**config.mk**
```make
export PLATFORM = asap7
export DESIGN_NAME = rv32_mem_arbiter
export DESIGN_NICKNAME = d
export VERILOG_FILES = /design/src/rtl/rv32_mem_arbiter.sv
export SDC_FILE = /design/constraint.sdc
export NUM_CORES = 1
export LEC_CHECK = 0
export ABC_AREA = 1
export BUFFER_PORTS_ARGS = -buffer_cell BUFx2_ASAP7_75t_R
export CELL_PAD_IN_SITES_DETAIL_PLACEMENT = 1
export CELL_PAD_IN_SITES_GLOBAL_PLACEMENT = 2
export CORE_ASPECT_RATIO = 1.75
export CORE_MARGIN = 2
export CORE_UTILIZATION = 35
export CORNER = BC
export DETAILED_ROUTE_END_ITERATION = 8
export GPL_ROUTABILITY_DRIVEN = 0
export GPL_TIMING_DRIVEN = 0
export MAX_ROUTING_LAYER = M5
export PLACE_DENSITY_LB_ADDON = 0.25
export SLEW_MARGIN = 20
export SYNTH_ARGS = -nofsm -noshare
export SYNTH_HDL_FRONTEND = slang
export SYNTH_SLANG_ARGS = --single-unit
export TNS_END_PERCENT = 30
```
**constraint.sdc**
```tcl
# times in ps, capacitances in fF
create_clock -name clk -period 330 [get_ports clk]
set_clock_uncertainty 10 [all_clocks]
set_input_delay 49.5 -clock clk [delete_from_list [all_inputs] [get_ports clk]]
set_output_delay 49.5 -clock clk [all_outputs]
set_load 10 [all_outputs]
```
**src/rtl/rv32_mem_arbiter.sv**
```systemverilog
// ---------------------------------------------------------------------------
// rv32_mem_arbiter
//
// Shares one synchronous memory port between the instruction-fetch (IF) and
// data load/store (D) requesters of the rv32 core. One transaction is in
// flight at a time; contention is broken round-robin on the last owner.
//
// Handshake: a requester raises *_req together with its command and holds
// both until it sees a one-cycle *_gnt pulse; the command is latched when the
// grant is decided, so the requester may change or drop req from the grant
// cycle onward. Completion is a one-cycle *_rvalid pulse with *_rdata
// (0 for a D write acknowledge). Requests are only looked at in IDLE.
//
// Ports
//   clk, reset                 clock, asynchronous active-low reset
//   if_req/if_addr             IF request and word address
//   if_gnt/if_rvalid/if_rdata  IF grant pulse, completion pulse, read data
//   d_req/d_we/d_be/d_addr/d_wdata   D request and command
//   d_gnt/d_rvalid/d_rdata     D grant pulse, completion pulse, read data
//   mem_en/mem_we/mem_be/mem_addr/mem_wdata   memory command (registered)
//   mem_rdata                  memory read data, MEM_LATENCY cycles after mem_en
//   dbg_state                  current FSM state for observation
//
// MEM_LATENCY must lie in 1..15 (4-bit wait counter).
// ---------------------------------------------------------------------------
module rv32_mem_arbiter #(
    parameter int ADDR_WIDTH  = 32,
    parameter int DATA_WIDTH  = 32,
    parameter int MEM_LATENCY = 1
) (
    input  logic                    clk,
    input  logic                    reset,
    input  logic                    if_req,
    input  logic [ADDR_WIDTH-1:0]   if_addr,
    output logic                    if_gnt,
    output logic                    if_rvalid,
    output logic [DATA_WIDTH-1:0]   if_rdata,
    input  logic                    d_req,
    input  logic                    d_we,
    input  logic [DATA_WIDTH/8-1:0] d_be,
    input  logic [ADDR_WIDTH-1:0]   d_addr,
    input  logic [DATA_WIDTH-1:0]   d_wdata,
    output logic                    d_gnt,
    output logic                    d_rvalid,
    output logic [DATA_WIDTH-1:0]   d_rdata,
    output logic                    mem_en,
    output logic                    mem_we,
    output logic [DATA_WIDTH/8-1:0] mem_be,
    output logic [ADDR_WIDTH-1:0]   mem_addr,
    output logic [DATA_WIDTH-1:0]   mem_wdata,
    input  logic [DATA_WIDTH-1:0]   mem_rdata,
    output logic [1:0]              dbg_state
);

    localparam int BE_WIDTH = DATA_WIDTH / 8;

    typedef enum logic [1:0] {
        S_IDLE   = 2'd0,
        S_ACCESS = 2'd1,
        S_WAIT   = 2'd2,
        S_RESP   = 2'd3
    } state_t;

    state_t     state;
    state_t     state_nx;
    logic       owner_d;       // 1 = D owns the transaction, 0 = IF
    logic       last_owner_d;  // owner of the last completed transaction
    logic [3:0] lat_cnt;
    logic       any_req;
    logic       pick_d;

    assign any_req   = if_req | d_req;
    // D wins when alone, or on contention when IF was served last.
    assign pick_d    = d_req & (~if_req | ~last_owner_d);
    assign dbg_state = state;

    always_ff @(posedge clk or negedge reset) begin
        if (!reset) begin
            state <= S_IDLE;
        end else begin
            state <= state_nx;
        end
    end

    always_comb begin
        state_nx = state;
        case (state)
            S_IDLE:   if (any_req) state_nx = S_ACCESS;
            S_ACCESS: state_nx = S_WAIT;
            S_WAIT:   if (lat_cnt == 4'd0) state_nx = S_RESP;
            S_RESP:   state_nx = S_IDLE;
            default:  state_nx = S_IDLE;
        endcase
    end

    // All outputs come straight from flops. Grant and mem_en are set on the
    // IDLE->ACCESS edge so they are high exactly during ACCESS; rvalid is set
    // on the WAIT->RESP edge so it is high exactly during RESP.
    always_ff @(posedge clk or negedge reset) begin
        if (!reset) begin
            owner_d      <= 1'b0;
            last_owner_d <= 1'b0;
            lat_cnt      <= 4'd0;
            if_gnt       <= 1'b0;
            d_gnt        <= 1'b0;
            if_rvalid    <= 1'b0;
            d_rvalid     <= 1'b0;
            if_rdata     <= '0;
            d_rdata      <= '0;
            mem_en       <= 1'b0;
            mem_we       <= 1'b0;
            mem_be       <= '0;
            mem_addr     <= '0;
            mem_wdata    <= '0;
        end else begin
            if_gnt    <= 1'b0;
            d_gnt     <= 1'b0;
            mem_en    <= 1'b0;
            if_rvalid <= 1'b0;
            d_rvalid  <= 1'b0;
            case (state)
                S_IDLE: begin
                    if (any_req) begin
                        owner_d   <= pick_d;
                        if_gnt    <= ~pick_d;
                        d_gnt     <= pick_d;
                        mem_en    <= 1'b1;
                        mem_we    <= pick_d ? d_we    : 1'b0;
                        mem_be    <= pick_d ? d_be    : {BE_WIDTH{1'b1}};
                        mem_addr  <= pick_d ? d_addr  : if_addr;
                        mem_wdata <= pick_d ? d_wdata : '0;
                    end
                end
                S_ACCESS: begin
                    lat_cnt <= 4'(MEM_LATENCY - 1);
                end
                S_WAIT: begin
                    if (lat_cnt == 4'd0) begin
                        if (owner_d) begin
                            d_rdata  <= mem_we ? '0 : mem_rdata;
                            d_rvalid <= 1'b1;
                        end else begin
                            if_rdata  <= mem_rdata;
                            if_rvalid <= 1'b1;
                        end
                    end else begin
                        lat_cnt <= lat_cnt - 4'd1;
                    end
                end
                S_RESP: begin
                    last_owner_d <= owner_d;
                end
                default: begin
                end
            endcase
        end
    end

endmodule

```
# Word-level counts from Yosys, hierarchy flattened
# Index checks and enable logic that the tools add are counted.
# totals
ff_bits,146
inputBits,137
# op_classes
n_addsub,1
n_eq_ne,6
mux,22
bitwise_logic,7
n_reduce_logical,8
# ops
cell,count
32-bit 2-to-1 mux,3
1-bit 2-to-1 mux,13
4-bit 2-to-1 mux,2
2-bit case mux with 4 select lines,1
4-bit case mux with 2 select lines,1
2-bit inequality test (second input constant),3
2-bit AND reduction,3
3-bit AND reduction,2
2-bit equality test (second input constant),2
4-bit logical NOT,1
2-bit 2-to-1 mux,2
1-bit inverter,4
4-bit by 1-bit subtractor with 4-bit output (second input constant),1
2-bit by 1-bit equality test with 1-bit output (second input constant),1
2-bit logical NOT,1
1-bit OR,2
2-bit nonzero test,1
1-bit AND,1

# Logic depth before layout (Yosys ltp)
# Gate-level depths: netlist of run 1.
# logic_depth
ltp_word,6
mapped_depth,8
ltp_nobuf,6

# Worst setup path before layout of run 1
# OpenSTA, ideal clock, no wires.
# synth_timing
path_type,flip-flop to flip-flop
start,"register state[1], in the netlist dbg_state[1]"
end,register d_rdata[0]
setup_ps,15.1
arrival_ps,178.2
slack_ps,126.7
path_stages_with_launch,9
n_path_buf,2
synth_period_minus_slack_ps,203.3
cell_sequence,DFFASRHQNx1 INVx4 NAND2x2 INVx2 NAND2x2 BUFx6f BUFx6f OAI21x1 NAND2x1
# synth_between
elab_chain_len,2
# synth_lines
element,line_no,rtl
"start, declared",64,state_t state;
"start signal, assigned",81,state <= state_nx;
2-bit equality test,121,case (state)
3-bit AND reduction (no source line),-,
"end signal, assigned",140,d_rdata <= mem_we ? '0 : mem_rdata;
"end, declared",45,"output logic [DATA_WIDTH-1:0] d_rdata,"
# Every way passes these cells.
# A chain may end at the register's enable or synchronous reset.

# Final worst setup path of run 1
# layout_timing
start,register mem_we
end,output mem_we
# layout_rtl
element,line_no,rtl
"start, declared",47,"output logic mem_we,"
"start signal, assigned",128,mem_we <= pick_d ? d_we : 1'b0;
# No word-level cell between the ends.

==> results.sh, run 1 <==
export IMPL_die_x_um=18.2
export IMPL_ios=277
export IMPL_clk_latency_ps=59
export IMPL_placed_cell_area_um2=155
export IMPL_path_clk_slew_ps=12
export IMPL_row_count=91
export IMPL_syn_instance_count=904
export IMPL_dpl_hpwl_um=2770
export IMPL_r2r_slack_ps=109
export IMPL_drc=0
export IMPL_hold_viol_final=0
export IMPL_die_height_um=28.8
export IMPL_holdPathStages=5
export IMPL_yosysSeqAreaShare_pct=45.1
export IMPL_fillers=2480
export IMPL_drt_first_pass_iters=4
export IMPL_end_kind="output pin"
export IMPL_crit_type="flip-flop to output pin"
export IMPL_wire_per_inst_um=2.15
export IMPL_slowest_stage="DFFASRHQNx1"
export IMPL_syn_avg_cell_area_um2=0.136
export IMPL_drt_total_wl_um=3540
export IMPL_tns_ps=0
export IMPL_period_needed_ps=247
export IMPL_start_kind="flip-flop"
export IMPL_crit_cells=3
export IMPL_dieArea_um2=523
export IMPL_maxSlewHeadroom_pct=63.2
export IMPL_crit_family="buffers and inverters"
export IMPL_diodes=0
export IMPL_area_growth_syn_to_layout_pct=38.8
export IMPL_crit_buf_inv=3
export IMPL_grt_max_degree=59
export IMPL_setup_viol=0
export IMPL_grt_pass1_vias=9432
export IMPL_arrival_ps=188
export IMPL_power_density_mw_per_mm2=30700
export IMPL_nets=1588
export IMPL_ys_warn_count=1
export IMPL_setup_worst_path_start="mem_we"
export IMPL_worstHoldEndpoint="mem_addr[15]"
export IMPL_outcome="finished clean"
export IMPL_yosysUniqueCellTypes=24
export IMPL_placed_cells=1508
export IMPL_path_cells="BUFx2, INVx1, BUFx2"
export IMPL_post_route_period_util_pct=74.9
export IMPL_cts_buffer_depth=2
export IMPL_min_delay_start="if_addr[15]"
export IMPL_hp_class="input pin to flip-flop"
export IMPL_rsz0062_at_grt="false"
export IMPL_holdBufCountCts=105
export IMPL_post_cts_resized=0
export IMPL_critPathRequiredTime_ps=271
export IMPL_drv_cap=0
export IMPL_p_leak_uw=0.0827
export IMPL_reg2reg_to="if_rdata[25]"
export IMPL_vias_per_cell=5.60
export IMPL_fmax_mhz=4050
export IMPL_cp_max_fo=10
export IMPL_gr_total_overflow=0
export IMPL_cts_tree="done"
export IMPL_ir_worst_vdd_uv=7120
export IMPL_syn_area_um2=123
export IMPL_fin_area_um2=170
export IMPL_reg2reg_depth=7
export IMPL_ys_ff_latch=146
export IMPL_htreeDepth=4
export IMPL_initial_core_util_pct=35.5
export IMPL_cp_common_cell="BUFx2"
export IMPL_drt_initial_drc_count=135
export IMPL_cts_root_buffer="BUFx8"
export IMPL_worst_slew_pin_slew_ps=118
export IMPL_portBuffers=275
export IMPL_r2r_start="lat_cnt[0]"
export IMPL_max_stage_delay_ps=56
export IMPL_numCtsBuffers=17
export IMPL_track_usage_pct=10.9
export IMPL_num_vias=9213
export IMPL_drv_slew=0
export IMPL_ant_nets=0
export IMPL_drive_gt1_share_pct=35.2
export IMPL_core_area_um2=346
export IMPL_postCtsSetupBuffers=0
export IMPL_numClockSinks=146
export IMPL_final_cells=1646
export IMPL_grt_pass1_wl_um=5350
-- where the power goes --
part | switching [uW] | internal, uW | total [uW]
Sequential | 123 | 1060 | 1180
Clock | 338 | 547 | 886
Combinational | 2270 | 892 | 3160
-- state kept, by name (all words and copies together) (netlist names) --
register and flops:
last_owner_d 1, if_gnt 1, if_rvalid 1, d_rvalid 1, d_rdata 32, dbg_state 2
d_gnt 1, if_rdata 32, lat_cnt 4, mem_be 4, mem_en 1, mem_addr 32
mem_wdata 32, owner_d 1, mem_we 1
-- through the flow --
stage	utilization [%]	power [uW]	hold WS, ps	setup slack, ps
after CTS	49.2	5290	0.323	77.3
after detailed placement	44.8	4360	29.7	114
after floorplan	-	3750	22.6	127
after global placement	44.6	4340	29.4	66.5
final	49.2	5230	1.83	82.8
after global routing	49.2	5410	0.513	73.3
-- cell families after synthesis --
family / synth area share [%]
AO/OA/AOI/OAI: 15.7
XOR/XNOR: 0.261
buffers and inverters: 12.4
flip-flops: 45.1
other: 0.0356
AND/OR/NAND/NOR: 26.6
-- cells in the mapped netlist --
library cell,instances,area share [%]
AND3x1,1,0.071
BUFx6f,4,0.47
DFFASRHQNx1,146,45
INVx4,1,0.071
AOI21x1,33,3.1
BUFx2,31,1.8
INVx1,209,7.4
NAND2x1,137,9.8
BUFx3,11,0.78
BUFx4f,4,0.38
AND2x2,33,2.4
NOR2x2,1,0.12
TIEHIx1,1,0.036
NAND3x1,64,8.4
XOR2x2,1,0.13
NOR3x2,1,0.24
NAND2x2,5,0.59
AO21x1,36,2.6
NOR2x1,72,5.1
AOI22x1,4,0.47
INVx2,2,0.095
BUFx12f,6,1.3
OAI21x1,100,9.5
XNOR2x2,1,0.13
-- cells in the final DEF (no fill, tap or decap), types with 5 or more instances in the layout --
| cell type | instances |
|---|---|
| AND2x2 | 33 |
| AO21x1 | 36 |
| AOI21x1 | 33 |
| BUFx12f | 6 |
| BUFx16f | 18 |
| BUFx2 | 411 |
| BUFx3 | 11 |
| DFFASRHQNx1 | 146 |
| INVx1 | 209 |
| NAND2x1 | 137 |
| NAND2x2 | 5 |
| NAND3x1 | 64 |
| NOR2x1 | 72 |
| OAI21x1 | 100 |
| TIEHIx1 | 146 |
-- area by class of cell --
type	count	area [um^2]	area share, %
repair buffers	383	28.4	16.7
well taps	182	5.31	3.11
clock buffers	20	6.01	3.52
multi-input cells	489	52.3	30.7
plain buffers	56	5.85	3.43
flip-flops and latches	146	55.3	32.5
tie cells	146	6.39	3.75
inverters	212	9.35	5.48
clock inverters	12	1.53	0.898
-- worst max-delay path by stage --
stage | end | slack (ps)
5_1_grt | mem_we | 73
3_5_place_dp | if_rdata[28] | 114
4_1_cts | mem_we | 77
6_report | mem_we | 83
2_1_floorplan | d_rdata[0] | 127
3_3_place_gp | mem_addr[26] | 67
-- worst reg2reg max path, delay by kind of cell, from the launching register on --
| kind | cells | stage delay [ps] |
|---|---|---|
| and+or+nand+nor | 4 | 80 |
| DFF | 1 | 60 |
| buffers and inverters | 2 | 43 |
| AOI/OAI and AO/OA | 1 | 12 |
-- layer usage --
layer,track usage (%),up-vias,wire [um]
M1,-,3644,-
M2,15.6,4971,1200
M3,16.5,479,1690
M4,6.02,119,508
M5,2.88,0,151
M6,-,0,0
M7,-,-,0
No activity file was read; power rests on OpenSTA's default activity.
==> run 2: changes to the inputs <==
--- a/config.mk
+++ b/config.mk
@@ -11,7 +11,7 @@
 export CELL_PAD_IN_SITES_GLOBAL_PLACEMENT = 2
 export CORE_ASPECT_RATIO = 1.75
 export CORE_MARGIN = 2
-export CORE_UTILIZATION = 35
+export CORE_UTILIZATION = 31
 export CORNER = BC
 export DETAILED_ROUTE_END_ITERATION = 8
 export GPL_ROUTABILITY_DRIVEN = 0
==> constraint.sdc (replaced) <==
# times in ps, capacitances in fF
create_clock -name clk -period 210 [get_ports clk]
set_clock_uncertainty 10 [all_clocks]
set_input_delay 31.5 -clock clk [delete_from_list [all_inputs] [get_ports clk]]
set_output_delay 31.5 -clock clk [all_outputs]
set_load 10 [all_outputs]
==> run 2 against run 1 <==
Total power increased by 64%. Register-to-register slack got worse by 100 ps. Non-clock buffer count up 244. Largest power group unchanged. Flip-flop and latch count unchanged. Clock-buffer cell count is 1 higher. Core utilization is 0.31 points lower. Sequential power grew 56%. Routed wire length up 13%. Highest routed layer unchanged. Largest cell class unchanged. Critical path depth did not move. Die area is 11% higher. Final area grew 11%. Critical endpoint is now dbg_state[1]. Sequential share of layout area fell by 3.3 points.
==> results.sh, run 2 (synthesized netlist as in run 1, its figures left out) <==
export IMPL_outcome="finished clean"
export IMPL_row_count=96
export IMPL_post_route_period_util_pct=96.2
export IMPL_final_cell_mix="625 x BUFx2, 208 x INVx1, 146 x DFFASRHQNx1, 146 x TIEHIx1, 136 x NAND2x1"
export IMPL_grt_max_degree=57
export IMPL_rsz0062_at_grt="false"
export IMPL_cts_tree="done"
export IMPL_dieArea_um2=578
export IMPL_die_height_um=30.3
export IMPL_arrival_ps=161
export IMPL_drv_slew=0
export IMPL_grt_pass1_vias=10500
export IMPL_ios=277
export IMPL_drt_initial_drc_count=206
export IMPL_htreeDepth=4
export IMPL_wire_per_inst_um=2.10
export IMPL_path_clk_slew_ps=14
export IMPL_vias_per_cell=5.54
export IMPL_drv_cap=0
export IMPL_cts_root_buffer="BUFx8"
export IMPL_maxSlewHeadroom_pct=53.7
export IMPL_register_area_um2=55.3
export IMPL_start_kind="flip-flop"
export IMPL_diodes=0
export IMPL_hp_class="input pin to flip-flop"
export IMPL_period_needed_ps=202
export IMPL_cts_buffer_depth=2
export IMPL_drive_gt1_share_pct=44.7
export IMPL_multi_input_area_um2=52.4
export IMPL_grt_pass1_wl_um=5990
export IMPL_numClockSinks=146
export IMPL_nets=1832
export IMPL_area_growth_syn_to_layout_pct=54.4
export IMPL_fmax_mhz=4950
export IMPL_die_x_um=19.0
export IMPL_drt_first_pass_iters=4
export IMPL_fillers=2863
export IMPL_power_density_mw_per_mm2=45300
export IMPL_num_vias=10500
export IMPL_drt_total_wl_um=3990
export IMPL_hold_viol_final=0
export IMPL_tns_ps=0
export IMPL_p_leak_uw=0.0954
export IMPL_core_area_um2=388
export IMPL_clk_latency_ps=65
export IMPL_initial_core_util_pct=31.7
export IMPL_dpl_hpwl_um=2850
export IMPL_crit_type="flip-flop to output pin"
export IMPL_layout_commonest_cell="BUFx2"
export IMPL_end_kind="output pin"
export IMPL_numCtsBuffers=17
export IMPL_pre_cts_ws_ps=-4.46
export IMPL_portBuffers=275
export IMPL_critPathRequiredTime_ps=169
export IMPL_timing_final_ws_setup_ps=7.99
export IMPL_ir_worst_vdd_uv=13800
export IMPL_cp_max_fo=3
export IMPL_ant_nets=0
export IMPL_drc=0
export IMPL_worst_slew_pin_slew_ps=148
export IMPL_setup_viol=0
export IMPL_gr_total_overflow=0
export IMPL_track_usage_pct=10.8
## run 2: cell count changes in the layout (fill, tap and decap cells not counted)
cell          delta
BUFx6f           +2
NOR2x2           +2
INVx2            +1
INVx4            -2
NOR2x1           -2
INVx1            -1
NAND2x2          +1
NAND2x1          -1
CKINVDCx6p67     +1
BUFx3           +26
BUFx2          +214
BUFx4f           +3
## run 2: stage by stage
step / area, um^2 / hold slack, ps / power, uW / utilization [%] / cells
after detailed placement: 155 / 29.6 / 6860 / 40.1 / 1518
after global routing: 190 / 0.339 / 8900 / 48.9 / 1900
after floorplan: 129 / 4.60 / 5890 / - / 1049
after CTS: 186 / -13.3 / 8530 / 48.1 / 1864
final: 190 / 1.65 / 8600 / 48.9 / 1900
after global placement: 155 / 29.4 / 6840 / 39.9 / 1516
## run 2: what timing repair did
action                                  4_1_cts  5_1_grt
endpoints found under the setup margin       76      106
pin swaps                                     0        3
endpoints found under the hold margin       171       11
setup buffers                                 3       25
gates resized for setup                       4        6
hold buffers                                311       11
gates cloned                                  0        0
## run 2: layout make-up
cell class | count | share of cell area (%)
flip-flops and latches | 146 | 29.2
tie cells | 146 | 3.37
repair buffers | 627 | 24.7
well taps | 192 | 2.95
inverters | 212 | 4.94
clock inverters | 11 | 0.900
multi-input cells | 489 | 27.6
clock buffers | 21 | 3.21
plain buffers | 56 | 3.14
## run 2: where the power goes
part           leakage [uW]  internal, uW  switching (uW)  total (uW)
Clock               0.00694           869             543        1410
Sequential           0.0164          1660             181        1840
Combinational        0.0720          1660            3690        5340
## run 2: routing by layer
layer  global-route usage, %  vias to the layer above  wire (um)
M7                         -                        -          0
M6                         -                        0          0
M5                      2.11                        0        114
M4                      5.38                      108        517
M3                      16.7                      567       1930
M2                      16.4                     5711       1430
M1                         -                     4132          -
## run 2: worst paths after layout
path,start,endpoint,slack [ps],cells past startpoint
min in group asynchronous,reset,mem_addr[26],11,5
setup / recovery,dbg_state[1],dbg_state[1],8,3
max in group asynchronous,reset,mem_addr[4],113,5
hold reg to reg,mem_be[2],mem_be[2],30,1
hold / removal,d_wdata[17],mem_wdata[17],2,5
setup reg to reg,dbg_state[1],if_rdata[24],9,9
## run 2: critical path: stages, from the launching register on
cell and delay, ps:
DFFASRHQNx1 38, BUFx3 19, INVx4 8, BUFx2 26
==> run 3: changes to the inputs <==
--- a/config.mk
+++ b/config.mk
@@ -9,7 +9,7 @@
 export BUFFER_PORTS_ARGS = -buffer_cell BUFx2_ASAP7_75t_R
 export CELL_PAD_IN_SITES_DETAIL_PLACEMENT = 1
 export CELL_PAD_IN_SITES_GLOBAL_PLACEMENT = 2
-export CORE_ASPECT_RATIO = 1.75
+export CORE_ASPECT_RATIO = 1.2
 export CORE_MARGIN = 2
 export CORE_UTILIZATION = 31
 export CORNER = BC
==> run 3 against run 2 <==
Die area down 0.97%. Non-clock buffer count down 20. Worst hold slack worse by 1.3 ps. Final cell count down 2.7%. Critical path depth down 1. Register-to-register slack about the same. Sequential share of layout area up 0.44 points. Largest power group unchanged. Flip-flop and latch count unchanged. Final area down 1.5%. Clock power about the same. Global-route usage up 0.11 points.
==> results.sh, run 3 (synthesized netlist as in run 1, its figures left out) <==
export IMPL_min_delay_start="mem_rdata[21]"
export IMPL_critPathRequiredTime_ps=169
export IMPL_htreeDepth=4
export IMPL_crit_type="flip-flop to output pin"
export IMPL_hold_viol_final=0
export IMPL_timing_final_ws_setup_ps=6.47
export IMPL_r2r_slack_ps=8
export IMPL_slowest_stage="DFFASRHQNx1"
export IMPL_crit_family="flip-flops"
export IMPL_wire_per_inst_um=2.12
export IMPL_dieArea_um2=572
export IMPL_max_stage_delay_ps=55
export IMPL_track_usage_pct=10.9
export IMPL_numClockSinks=146
export IMPL_dpl_hpwl_um=2810
export IMPL_pre_cts_ws_ps=-2.67
export IMPL_final_cell_mix="613 x BUFx2, 208 x INVx1, 146 x DFFASRHQNx1, 146 x TIEHIx1, 137 x NAND2x1"
export IMPL_wl_m4_um=446
export IMPL_worst_slew_pin_slew_ps=119
export IMPL_num_vias=10300
export IMPL_die_x_um=22.2
export IMPL_grt_max_degree=60
export IMPL_diodes=0
export IMPL_reg2reg_to="d_rdata[7]"
export IMPL_crit_cells=2
export IMPL_p_leak_uw=0.0951
export IMPL_row_count=80
export IMPL_p_sw_uw=4350
export IMPL_worstHoldEndpoint="if_rdata[21]"
export IMPL_cts_buffer_depth=2
export IMPL_cts_tree="done"
export IMPL_setup_viol=0
export IMPL_gr_total_overflow=0
export IMPL_cp_max_fo=3
export IMPL_wl_m3_um=1910
export IMPL_reg2reg_depth=8
export IMPL_drive_gt1_share_pct=44.0
export IMPL_portBuffers=275
export IMPL_ios=277
export IMPL_m2_length_um=1380
export IMPL_ant_nets=0
export IMPL_path_cells="INVx4, BUFx2"
export IMPL_share_comb_of_total_power_pct=61.8
export IMPL_rsz0062_at_grt="false"
export IMPL_fillers=2860
export IMPL_die_height_um=25.8
export IMPL_drv_slew=0
export IMPL_holdPathStages=5
export IMPL_intPower_uw=4270
export IMPL_drc=0
export IMPL_r2r_start="dbg_state[0]"
export IMPL_cts_root_buffer="BUFx8"
export IMPL_maxSlewHeadroom_pct=62.8
export IMPL_ir_worst_vdd_uv=13300
export IMPL_hp_class="input pin to flip-flop"
export IMPL_start_kind="flip-flop"
export IMPL_drt_first_pass_iters=4
export IMPL_power_density_mw_per_mm2=46100
export IMPL_final_core_util_pct=47.8
export IMPL_drt_total_wl_um=3920
export IMPL_initial_core_util_pct=31.4
export IMPL_post_route_period_util_pct=96.9
export IMPL_arrival_ps=162
export IMPL_swShare_pct=50.5
export IMPL_numCtsBuffers=17
export IMPL_drt_initial_drc_count=155
export IMPL_nets=1812
export IMPL_end_kind="output pin"
export IMPL_layout_commonest_cell="BUFx2"
export IMPL_clk_latency_ps=64
export IMPL_outcome="finished clean"
export IMPL_drv_cap=0
export IMPL_pwr_share_seq_pct=21.5
export IMPL_crit_buf_inv=2
export IMPL_vias_per_cell=5.58
export IMPL_core_area_um2=391
export IMPL_path_clk_slew_ps=11
export IMPL_period_needed_ps=204
export IMPL_grt_pass1_wl_um=5960
export IMPL_fmax_mhz=4910
export IMPL_grt_pass1_vias=10600
export IMPL_area_growth_syn_to_layout_pct=52.1
export IMPL_p_clk_share_pct=16.7
## run 3: cell count changes in the layout (fill, tap and decap cells not counted), moves of 2 or more
cell	delta
BUFx2	-12
BUFx4f	-4
BUFx6f	+2
BUFx8	+3
INVx5	-2
BUFx3	-5
CKINVDCx5p33	-2
## run 3: power by group through the flow
stage / clock network, uW / logic (uW) / registers (uW)
global placement: 0 / 4970 / 1880
global route: 1500 / 5550 / 1870
detailed placement: 0 / 4990 / 1870
floorplan: 0 / 4040 / 1850
finish: 1440 / 5330 / 1850
CTS: 1460 / 5270 / 1850
## run 3: final cells by class
class / instances / area, um^2 / area share, %
multi-input cells: 489 / 52.3 / 28.0
tie cells: 146 / 6.39 / 3.42
repair buffers: 607 / 45.2 / 24.2
plain buffers: 56 / 6.12 / 3.28
inverters: 212 / 9.36 / 5.01
clock buffers: 27 / 6.98 / 3.74
clock inverters: 5 / 0.423 / 0.226
flip-flops and latches: 146 / 55.3 / 29.6
well taps: 160 / 4.67 / 2.50
## run 3: metrics by stage
| stage | hold WS (ps) | setup TNS [ps] | cells | cell area [um^2] | total power [uW] |
|---|---|---|---|---|---|
| final | 0.355 | 0 | 1848 | 187 | 8620 |
| after global routing | 0.133 | 0 | 1848 | 187 | 8910 |
| after CTS | -3.29 | 0 | 1826 | 184 | 8580 |
| after detailed placement | 29.5 | -42.6 | 1486 | 155 | 6860 |
| after global placement | 29.5 | -3342 | 1484 | 154 | 6840 |
| after floorplan | 4.60 | 0 | 1049 | 129 | 5890 |
## run 3: metal layers
metal / up-vias / GRT usage [%] / part of all wire, %
M1: 4092 / - / -
M2: 5597 / 16.1 / 35
M3: 478 / 17.3 / 49
M4: 146 / 4.82 / 11
M5: 0 / 2.62 / 4.6
M6: 0 / - / 0
M7: - / - / 0
## run 3: worst reg2reg max path: stages, from the launching register on
cell and delay (ps):
DFFASRHQNx1 50, BUFx3 21, NAND2x2 12, INVx2 11
NAND2x2 14, BUFx6f 19, BUFx6f 20, OAI21x1 14
NAND2x1 11
## run 3: how the worst max path moves through the flow
| stage | startpoint | end |
|---|---|---|
| floorplan | dbg_state[1] | d_rdata[0] |
| global placement | reset | mem_addr[7] |
| detailed placement | lat_cnt[0] | if_rdata[25] |
| CTS | dbg_state[0] | dbg_state[0] |
| global route | dbg_state[1] | mem_wdata[20] |
| finish | dbg_state[1] | dbg_state[1] |
## run 3: what timing repair did
action	CTS	global route
hold buffers	305	3
resized for setup	2	9
setup buffers	3	19
hold endpoints to repair	166	3
pin swaps	0	6
endpoints found under the setup margin	52	93
